File: src/rtl/id_exe_stage.sv
`default_nettype none
// +-----------------------------------------------------------------------+
// | id_exe_stage: ID/EXE pipeline register with operand forwarding and   |
// | load-use stall detection.                        Revision: 1.0        |
// +-----------------------------------------------------------------------+
module id_exe_stage (
  input  logic        clk,
  input  logic        rst,
  input  logic        id_valid,
  input  logic [31:0] id_qa,
  input  logic [31:0] id_qb,
  input  logic [4:0]  id_rs,
  input  logic [4:0]  id_rt,
  input  logic [4:0]  id_rn,
  input  logic [31:0] id_imm,
  input  logic [3:0]  id_aluc,
  input  logic [6:0]  id_ctl,
  input  logic        flush,
  input  logic        hold,
  input  logic [31:0] exe_alu,
  input  logic [4:0]  mem_rn,
  input  logic        mem_wreg,
  input  logic        mem_m2reg,
  input  logic [31:0] mem_alu,
  input  logic [31:0] mem_mo,
  output logic        stall,
  output logic [31:0] e_a,
  output logic [31:0] e_b,
  output logic [3:0]  e_aluc,
  output logic [31:0] e_st,
  output logic [4:0]  e_rn,
  output logic [2:0]  e_ctl,
  output logic        e_valid
);

  localparam int C_USE_RT = 6;
  localparam int C_USE_RS = 5;
  localparam int C_SHIFT  = 4;
  localparam int C_ALUIMM = 3;

  logic [31:0] r_a, r_b, r_st;
  logic [3:0]  r_aluc;
  logic [4:0]  r_rn;
  logic [2:0]  r_ctl;
  logic        r_valid;

  logic        w_e_fwd_ok, w_m_fwd_ok;
  logic [31:0] w_mem_val, w_fa, w_fb, w_next_a, w_next_b;

  // EXE results from a load are not ready yet, so only non-load EXE writers forward.
  assign w_e_fwd_ok = r_ctl[0] & ~r_ctl[1] & (r_rn != 5'd0);
  assign w_m_fwd_ok = mem_wreg & (mem_rn != 5'd0);
  assign w_mem_val  = mem_m2reg ? mem_mo : mem_alu;

  always_comb begin
    w_fa = id_qa;
    if (w_e_fwd_ok && (r_rn == id_rs))
      w_fa = exe_alu;
    else if (w_m_fwd_ok && (mem_rn == id_rs))
      w_fa = w_mem_val;

    w_fb = id_qb;
    if (w_e_fwd_ok && (r_rn == id_rt))
      w_fb = exe_alu;
    else if (w_m_fwd_ok && (mem_rn == id_rt))
      w_fb = w_mem_val;
  end

  assign w_next_a = id_ctl[C_SHIFT]  ? {27'b0, id_imm[10:6]} : w_fa;
  assign w_next_b = id_ctl[C_ALUIMM] ? id_imm : w_fb;

  assign stall = r_valid & r_ctl[0] & r_ctl[1] & (r_rn != 5'd0) &
                 ((id_ctl[C_USE_RS] & (r_rn == id_rs)) |
                  (id_ctl[C_USE_RT] & (r_rn == id_rt))) &
                 id_valid & ~hold;

  always_ff @(posedge clk) begin
    if (rst || flush || (stall && !hold)) begin
      r_a     <= 32'd0;
      r_b     <= 32'd0;
      r_st    <= 32'd0;
      r_aluc  <= 4'd0;
      r_rn    <= 5'd0;
      r_ctl   <= 3'd0;
      r_valid <= 1'b0;
    end else if (!hold) begin
      r_a     <= w_next_a;
      r_b     <= w_next_b;
      r_st    <= w_fb;
      r_aluc  <= id_aluc;
      r_rn    <= id_rn;
      r_ctl   <= id_valid ? id_ctl[2:0] : 3'd0;
      r_valid <= id_valid;
    end
  end

  assign e_a     = r_a;
  assign e_b     = r_b;
  assign e_st    = r_st;
  assign e_aluc  = r_aluc;
  assign e_rn    = r_rn;
  assign e_ctl   = r_ctl;
  assign e_valid = r_valid;

endmodule
`default_nettype wire

File: config.mk
export PLATFORM = asap7
export DESIGN_NAME = id_exe_stage
export DESIGN_NICKNAME = d
export VERILOG_FILES = /design/src/rtl/id_exe_stage.sv
export SDC_FILE = /design/constraint.sdc
export NUM_CORES = 1
export LEC_CHECK = 0
export ABC_AREA = 1
export BUFFER_PORTS_ARGS = -buffer_cell BUFx2_ASAP7_75t_R
export CAP_MARGIN = 25
export CORE_ASPECT_RATIO = 1.25
export CORE_MARGIN = 1.5
export CORE_UTILIZATION = 50
export CORNER = WC
export CTS_CLUSTER_DIAMETER = 10
export DETAILED_ROUTE_END_ITERATION = 16
export PLACE_DENSITY_LB_ADDON = 0.1
export SETUP_SLACK_MARGIN = 30.0
export SYNTH_ARGS = -nofsm -noshare
export SYNTH_HDL_FRONTEND = slang
export SYNTH_SLANG_ARGS = --single-unit
export TNS_END_PERCENT = 5
File: constraint.sdc
# times in ps, capacitances in fF
create_clock -name clk -period 530 [get_ports clk]
set_input_delay 106 -clock clk [delete_from_list [all_inputs] [get_ports clk]]
set_output_delay 106 -clock clk [all_outputs]
set_load 1 [all_outputs]
==> impl_metrics.env, run 1 <==
export IMPL_drt_wirelength_per_cell_um=2.30
export IMPL_max_freq_mhz=1900
export IMPL_seqPwrFrac=0.414
export IMPL_post_route_period_util=0.992
export IMPL_routed_via_density=6.83
export IMPL_startpoint_type="flop"
export IMPL_synth_seq_area_share=0.241
export IMPL_rows=66
export IMPL_cts_sinks=109
export IMPL_dp_hpwl_mm=2.98
export IMPL_multiInputGateArea_um2=82.5
export IMPL_end_kind="output pin"
export IMPL_crit_start="e_rn[2]$_SDFFE_PP0N_"
export IMPL_clockBufferDepth=2
export IMPL_syn_num_nets=1406
export IMPL_grt_pass1_vias=10400
export IMPL_crit_path_max_fanout=3
export IMPL_die_h_um=21.2
export IMPL_hold_viol=0
export IMPL_tritoncts="built"
export IMPL_slew_headroom=0.250
export IMPL_setup_viol=0
export IMPL_syn_area_um2=132
export IMPL_yosys_cell_count_top_type="INVx1"
export IMPL_overflow=0
export IMPL_initial_core_util=0.512
export IMPL_comb_power_share=0.296
export IMPL_port_buffers=339
export IMPL_cp_common_cell="BUFx3"
export IMPL_clkLatencyLatePin_ps=103
export IMPL_status="finished, final reports clean"
export IMPL_grt_first_pass_wirelength_mm=5.62
export IMPL_drive_above_1_share=0.340
export IMPL_cp_slowest_cell="DFFHQNx1"
export IMPL_cts_buffers_inserted=9
export IMPL_critPathKind="reg2out"
export IMPL_grt_start_max_net_pins=55
export IMPL_ys_flop_type="DFFHQNx1"
export IMPL_hold_buffers=0
export IMPL_power_frac_clock=0.290
export IMPL_report_final_slew_viol_count=0
export IMPL_async_reset_ff_frac=0
export IMPL_hold_path_class="in2reg"
export IMPL_clk_pin_slew_ps=51
export IMPL_p_int_mw=0.333
export IMPL_yosysWarnings=1
export IMPL_pin_count=340
export IMPL_synthTopCellsByCount="246 x INVx1, 192 x AOI21x1, 162 x OAI21x1"
export IMPL_synth_distinct_cells=20
export IMPL_avgSynthCellArea_um2=0.112
export IMPL_hp_start="id_rn[0]"
export IMPL_fin_util=0.625
export IMPL_h_tree_depth=3
export IMPL_power_switching_share=0.314
export IMPL_synth_top_cell_area_share=0.241
export IMPL_p_leak_nw=1820
export IMPL_firstDrtPassIters=4
export IMPL_gp_congestion=0.579
export IMPL_drt_initial_drc_count=148
export IMPL_finalNetCount=1712
export IMPL_rsz0062_at_grt="yes"
export IMPL_finalCriticalPeriod_ps=526
export IMPL_ys_top_cells_by_area="DFFHQNx1 24%, AOI21x1 17%, OAI21x1 14%, NAND2x1 8.6%, NAND3x1 8.5%"
export IMPL_irDropWorstVdd_uv=1380
export IMPL_cp_cell_sequence="BUFx3, XNOR2x2, NOR2x1, AND4x1, OAI21x1, INVx1, BUFx3"
export IMPL_power_switching_mw=0.153
export IMPL_dieArea_um2=371
export IMPL_fin_worst_skew_ps=9.27
export IMPL_pre_cts_slack_ps=37.6
export IMPL_worstPathRequired_ps=424
export IMPL_fillCellCount=1583
export IMPL_worst_ep_arrival_time_ps=420
export IMPL_final_antenna_net_count=0
export IMPL_syn_inst=1176
export IMPL_cts_root_buf="BUFx4"
export IMPL_stdcell_area_um2=161
export IMPL_synth_top_cell_by_area="DFFHQNx1"
export IMPL_drc=0
export IMPL_diodes=0
export IMPL_regArea_um2=31.8
export IMPL_grt_util_all_layers=0.120
export IMPL_vias=11100
export IMPL_slowest_delay_ps=98
export IMPL_r2r_start="e_rn[3]$_SDFFE_PP0N_"
export IMPL_routed_wl_mm=3.72
export IMPL_area_growth_syn_to_layout_pct=22.2
export IMPL_tightest_slew_ps=240
export IMPL_ys_ff_latch=109
export IMPL_coreArea_um2=258
export IMPL_layout_setup_ws_ps=4.08
export IMPL_power_density_nw_per_um2=3030
export IMPL_die_x_um=17.5
export IMPL_max_cap_viol_count=0
export IMPL_place_area_um2=158
## what timing repair did
item	4_1_cts	5_1_grt
setup buffers	9	2
gates resized for setup	1	14
setup endpoints to repair	1	44
pin swaps	3	4
## metal layers
| layer | share of wire | wire length (um) | track usage | vias to the layer above |
|---|---|---|---|---|
| M5 | 0.072 | 268 | 0.0562 | 2 |
| M6 | 0 | 0 | 0 | 2 |
| M3 | 0.46 | 1720 | 0.233 | 731 |
| M7 | 0 | 0 | 0 | - |
| M4 | 0.13 | 467 | 0.0521 | 198 |
| M2 | 0.34 | 1260 | 0.247 | 5781 |
| M1 | - | - | - | 4338 |
## final cells by class
| cell class | count | share of cell area |
|---|---|---|
| Clock buffer | 15 | 0.0151 |
| Clock inverter | 1 | 0.000723 |
| Inverter | 246 | 0.0677 |
| Multi-Input combinational cell | 730 | 0.512 |
| Sequential cell | 109 | 0.197 |
| Tap cell | 132 | 0.0239 |
| Timing Repair Buffer | 386 | 0.184 |
## cells in the final DEF, fill, tap and decap left out, drive strengths merged
master  Yosys  routed
AND3       43      43
BUF        91     401
XOR2       12      12
NAND2     131     131
OAI21     162     162
NOR2       21      21
AND2       37      37
AO22        3       3
OA21       38      38
NAND3      70      70
AOI21     192     192
AOI211      9       9
AO21        1       1
XNOR2      10      10
INV       246     247
AND4        1       1
DFFHQN    109     109
## logic make-up (layout without fill, tap and decap cells)
group                     Yosys count  after routing  share of synthesized area
AOI/OAI and AO/OA                 405            405                      0.358
DFF                               109            109                      0.241
and+or+nand+nor                   303            303                      0.241
xor gates and xnor gates           22             22                     0.0267
buffers and inverters             337            648                      0.134
## path summary, 6_finish.rpt
| kind | end | slack [ps] | depth (start not counted) |
|---|---|---|---|
| max reg2reg | e_b[6]$_SDFFE_PP0N_ | 31 | 10 |
| max | stall | 4 | 7 |
| min reg2reg | e_aluc[2]$_SDFFE_PP0N_ | 88 | 1 |
| min | e_rn[0]$_SDFFE_PP0N_ | 24 | 3 |
## through the flow
| stage | power, mW | hold slack, ps | setup TNS [ps] | std cells |
|---|---|---|---|---|
| final | 0.488 | 24.4 | 0 | 1619 |
| after global routing | 0.501 | 17.4 | -16.7 | 1619 |
| after CTS | 0.488 | 22.6 | 0 | 1617 |
| after detailed placement | 0.354 | 86.8 | 0 | 1592 |
| after global placement | 0.353 | 87.8 | 0 | 1592 |
| after floorplan | 0.308 | 84.2 | 0 | 1176 |
## power by group through the flow
stage	Clock, mW	Sequential [mW]	Combinational [mW]
after CTS	0.141	0.202	0.145
after global placement	0	0.210	0.143
after detailed placement	0	0.210	0.143
after global routing	0.147	0.202	0.152
final	0.142	0.202	0.144
after floorplan	0	0.210	0.0982
## worst max-delay path, delay by kind of cell, from the launching register on
family,cells,cell delay (ps)
compound gates,1,19
buf+inv,3,78
xor+xnor,1,53
flops,1,98
simple gates,2,68
## sequential cells by signal, indices dropped and copies added (netlist names)
| register | cells |
|---|---|
| e_rn | 5 |
| e_valid | 1 |
| e_aluc | 4 |
| e_a | 32 |
| e_b | 32 |
| e_st | 32 |
| e_ctl | 3 |
Power figures use the tool's default switching activity.
==> run 2, diff against run 1 <==
Settings changed: CORE_UTILIZATION 50 to 48, MAX_ROUTING_LAYER set to M5.
Clock period 530 ps to 470 ps, I/O delays scaled along.
==> run 2 against run 1 <==
The run now ends with negative setup slack unresolved. Sequential cell count did not move. Worst setup slack worse by 54 ps. Global-route usage is 3.6 points higher. Critical endpoint unchanged. Largest power group unchanged.
==> impl_metrics.env, run 2 (synthesis gave the netlist of run 1 again) <==
export IMPL_status="finished with violations"
export IMPL_violations="negative setup slack"
export IMPL_top_layer="M5"
export IMPL_final_antenna_net_count=0
export IMPL_vias=11100
export IMPL_worst_ep_arrival_time_ps=426
export IMPL_cp_cell_sequence="XOR2x2, NAND3x1, NOR2x1, AND2x2, OAI21x1, INVx2, BUFx6f"
export IMPL_area_growth_syn_to_layout_pct=24.5
export IMPL_end_kind="output pin"
export IMPL_die_x_um=17.8
export IMPL_power_density_nw_per_um2=3200
export IMPL_cts_buffers_inserted=9
export IMPL_multiInputGateArea_um2=82.6
export IMPL_tritoncts="built"
export IMPL_h_tree_depth=3
export IMPL_hold_path_class="in2reg"
export IMPL_setup_viol=86
export IMPL_finalCriticalPeriod_ps=520
export IMPL_rows=68
export IMPL_routed_wl_mm=3.88
export IMPL_pin_count=340
export IMPL_firstDrtPassIters=5
export IMPL_hold_viol=0
export IMPL_grt_start_max_net_pins=72
export IMPL_cp_slowest_cell="DFFHQNx1"
export IMPL_clkLatencyLatePin_ps=103
export IMPL_overflow=0
export IMPL_p_leak_nw=1940
export IMPL_crit_path_max_fanout=4
export IMPL_layout_setup_ws_ps=-50.1
export IMPL_final_common_cell="BUFx2"
export IMPL_post_route_period_util=1.11
export IMPL_drc=0
export IMPL_gp_congestion=0.635
export IMPL_regArea_um2=31.8
export IMPL_tightest_slew_ps=269
export IMPL_fin_setup_tns_ps=-1100
export IMPL_grt_pass1_vias=10500
export IMPL_drt_initial_drc_count=134
export IMPL_drt_wirelength_per_cell_um=2.36
export IMPL_hold_ws_ps=12.1
export IMPL_grt_first_pass_wirelength_mm=5.75
export IMPL_cts_root_buf="BUFx4"
export IMPL_port_buffers=339
export IMPL_grt_util_all_layers=0.156
export IMPL_die_h_um=21.5
export IMPL_drive_above_1_share=0.350
export IMPL_irDropWorstVdd_uv=1510
export IMPL_final_cell_mix="352 x BUFx2, 240 x INVx1, 192 x AOI21x1"
export IMPL_initial_core_util=0.486
export IMPL_clockBufferDepth=2
export IMPL_cts_sinks=109
export IMPL_diodes=0
export IMPL_fillCellCount=1641
export IMPL_slew_headroom=0.160
export IMPL_wl_m3_mm=1.83
export IMPL_slowest_delay_ps=112
export IMPL_max_cap_viol_count=0
export IMPL_dp_hpwl_mm=3.15
export IMPL_max_freq_mhz=1920
export IMPL_hold_buffers=0
export IMPL_routed_via_density=6.74
export IMPL_dieArea_um2=384
export IMPL_startpoint_type="flop"
export IMPL_worstPathRequired_ps=376
export IMPL_wl_m4_um=435
export IMPL_rsz0062_at_grt="yes"
export IMPL_report_final_slew_viol_count=0
export IMPL_coreArea_um2=272
export IMPL_finalNetCount=1732
export IMPL_fin_worst_skew_ps=7.34
export IMPL_clk_pin_slew_ps=53
export IMPL_critPathKind="reg2out"
export IMPL_wl_m2_mm=1.37
-- run 2: cell count changes in the layout (fill, tap and decap cells not counted), moves of 3 or more --
cell / previous run / this run
BUFx6f: 10 / 28
BUFx2: 355 / 352
BUFx4f: 4 / 1
INVx1: 243 / 240
INVx5: 0 / 3
-- run 2: final timing paths --
check                         startpoint                     end  depth (start not counted)  slack (ps)
setup / recovery    e_rn[3]$_SDFFE_PP0N_                   stall                          7         -50
hold reg to reg   e_aluc[1]$_SDFFE_PP0N_  e_aluc[1]$_SDFFE_PP0N_                          1          89
hold / removal                id_aluc[2]  e_aluc[2]$_SDFFE_PP0N_                          3          12
setup reg to reg    e_rn[3]$_SDFFE_PP0N_   e_st[16]$_SDFFE_PP0N_                         10         -28
-- run 2: where the power goes --
part | internal [mW] | leakage, nW | switching [mW]
registers | 0.223 | 286 | 0.00387
logic | 0.0728 | 1620 | 0.0923
clock network | 0.0511 | 34.2 | 0.0801
total | 0.347 | 1940 | 0.176
-- run 2: per-stage QoR --
step	worst slack (ps)	total power, mW	utilization	std cells	area [um2]
after floorplan	23.0	0.347	-	1176	132
after global placement	1.57	0.401	0.589	1616	160
after global routing	-68.5	0.542	0.605	1643	164
final	-50.1	0.525	0.605	1643	164
after detailed placement	-6.38	0.401	0.589	1616	160
after CTS	-48.7	0.526	0.600	1637	163
-- run 2: routing by layer --
metal	vias to the layer above	global-route usage
M5	0	0.0464
M2	5827	0.253
M6	0	-
M4	180	0.0442
M1	4378	-
M3	690	0.241
M7	-	-
-- run 2: area by class of cell --
class | count | area share
multi-input cells | 730 | 0.503
repair buffers | 406 | 0.201
flip-flops and latches | 109 | 0.193
inverters | 246 | 0.0665
well taps | 136 | 0.0241
clock buffers | 11 | 0.00870
clock inverters | 5 | 0.00302
-- run 2: what timing repair did --
| action | 4_1_cts | 5_1_grt |
|---|---|---|
| gates cloned | 1 | 1 |
| pin swaps | 7 | 5 |
| setup endpoints to repair | 110 | 111 |
| resized for setup | 26 | 28 |
| setup buffers | 6 | 5 |
-- run 2: worst max-delay path, delay by kind of cell (launching register included) --
kind	cells	cell delay [ps]
flops	1	112
simple gates	3	85
xor+xnor	1	54
buf+inv	2	45
compound gates	1	26
==> run 3, diff against run 2 <==
Settings changed: PLACE_DENSITY set to 0.85, PLACE_DENSITY_LB_ADDON 0.1 to not set.
==> run 3 against run 2 <==
The run still ends with negative setup slack unresolved. Highest routed layer unchanged. Combinational power about the same. Worst setup slack got worse by 8.3 ps. Critical endpoint unchanged. Global-route usage decreased by 0.18 points. Clock power increased by 11%.
==> impl_metrics.env, run 3 (synthesis gave the netlist of run 1 again) <==
export IMPL_drc=0
export IMPL_grt_first_pass_wirelength_mm=5.71
export IMPL_clkLatencyLatePin_ps=102
export IMPL_cts_root_buf="BUFx4"
export IMPL_die_x_um=17.8
export IMPL_startpoint_type="flop"
export IMPL_grt_start_max_net_pins=73
export IMPL_dp_hpwl_mm=3.18
export IMPL_placedCellCount=1614
export IMPL_grt_util_all_layers=0.154
export IMPL_final_antenna_net_count=0
export IMPL_place_area_um2=159
export IMPL_grt_pass1_vias=10600
export IMPL_rsz0062_at_grt="yes"
export IMPL_crit_path_max_fanout=3
export IMPL_post_route_period_util=1.12
export IMPL_routed_via_density=6.93
export IMPL_gp_congestion=0.632
export IMPL_drt_wirelength_per_cell_um=2.37
export IMPL_rows=68
export IMPL_clk_pin_slew_ps=49
export IMPL_worst_ep_arrival_time_ps=434
export IMPL_critPathKind="reg2out"
export IMPL_final_common_cell="BUFx2"
export IMPL_worst_r2r_cell_count=12
export IMPL_clockBufferDepth=2
export IMPL_status="finished with violations"
export IMPL_finalNetCount=1732
export IMPL_drive_above_1_share=0.349
export IMPL_hold_viol=0
export IMPL_coreArea_um2=272
export IMPL_fin_worst_skew_ps=7.24
export IMPL_final_cell_mix="357 x BUFx2, 242 x INVx1, 192 x AOI21x1"
export IMPL_r2r_start="e_rn[2]$_SDFFE_PP0N_"
export IMPL_routed_wl_mm=3.89
export IMPL_drt_initial_drc_count=181
export IMPL_hp_start="id_rn[3]"
export IMPL_hold_buffers=0
export IMPL_min_path_cells=3
export IMPL_p_leak_nw=1960
export IMPL_tritoncts="built"
export IMPL_diodes=0
export IMPL_pin_count=340
export IMPL_die_h_um=21.5
export IMPL_cts_buffers_inserted=9
export IMPL_hold_path_class="in2reg"
export IMPL_worstPathRequired_ps=376
export IMPL_area_growth_syn_to_layout_pct=25.1
export IMPL_irDropWorstVdd_uv=1590
export IMPL_finalCriticalPeriod_ps=528
export IMPL_dieArea_um2=384
export IMPL_max_freq_mhz=1890
export IMPL_pre_cts_slack_ps=-9.45
export IMPL_tightest_slew_ps=266
export IMPL_cts_sinks=109
export IMPL_h_tree_depth=3
export IMPL_ff2ff_setup_slack_ps=-27
export IMPL_power_density_nw_per_um2=3280
export IMPL_initial_core_util=0.486
export IMPL_layout_setup_ws_ps=-58.4
export IMPL_worstReg2RegEnd="e_a[13]$_SDFFE_PP0N_"
export IMPL_firstDrtPassIters=4
export IMPL_setup_viol=40
export IMPL_violations="negative setup slack"
export IMPL_end_kind="output pin"
export IMPL_report_final_slew_viol_count=0
export IMPL_slew_headroom=0.167
export IMPL_stdcell_area_um2=165
export IMPL_layoutNonFillerInstCount=1643
export IMPL_overflow=0
export IMPL_min_to="e_rn[3]$_SDFFE_PP0N_"
export IMPL_vias=11400
export IMPL_port_buffers=339
export IMPL_max_cap_viol_count=0
==> run 3: cell types whose count changed in the layout (fill, tap and decap cells not counted), sizes merged <==
cell / before / now
BUF: 417 / 420
INV: 251 / 248
==> run 3: layout make-up <==
cell class | instances | area (um2)
fill | 1389 | 107
multi-input combinational | 730 | 82.6
timing repair buffer | 406 | 33.6
sequential | 109 | 31.8
inverter | 246 | 10.9
tap | 136 | 3.97
clock buffer | 14 | 2.04
clock inverter | 2 | 0.204
==> run 3: routing by layer <==
metal	vias up	routed length, um	share of wire	global-route usage
M6	0	0	0	-
M2	5920	1280	0.33	0.238
M7	-	0	0	-
M1	4378	-	-	-
M4	214	440	0.11	0.0402
M5	0	289	0.074	0.0571
M3	870	1880	0.48	0.243
==> run 3: worst max-delay path by stage <==
stage	endpoint	from
final	stall	e_rn[2]$_SDFFE_PP0N_
after CTS	stall	e_rn[2]$_SDFFE_PP0N_
after floorplan	e_b[10]$_SDFFE_PP0N_	e_rn[2]$_SDFFE_PP0N_
after global placement	e_a[13]$_SDFFE_PP0N_	id_rt[2]
after global routing	stall	e_rn[2]$_SDFFE_PP0N_
after detailed placement	e_a[11]$_SDFFE_PP0N_	id_rt[2]
==> run 3: through the flow <==
stage,power (mW),TNS (ps),utilization,hold WS (ps)
floorplan,0.347,0,-,84.2
global placement,0.399,-6.44,0.587,87.9
detailed placement,0.401,-297,0.587,88.1
CTS,0.537,-184,0.598,9.90
global route,0.555,-1308,0.607,5.83
finish,0.541,-668,0.607,13.8
==> run 3: worst max-delay path, stage by stage (launching register included) <==
cell	delay, ps
DFFHQNx1	106
BUFx3	41
XNOR2x2	54
NOR2x1	19
AND4x1	52
OAI21x1	22
INVx2	13
BUFx3	25
==> run 3: power breakdown <==
part / internal [mW] / switching (mW) / leakage [nW]
clock: 0.0687 / 0.0768 / 42.0
combinational: 0.0733 / 0.0932 / 1630
sequential: 0.223 / 0.00393 / 286
==> run 3: repair_timing <==
item / in CTS / in global routing
gates resized for setup: 16 / 31
setup endpoints to repair: 109 / 110
setup buffers: 3 / 7
cloned: 1 / 3
pin swaps: 8 / 21
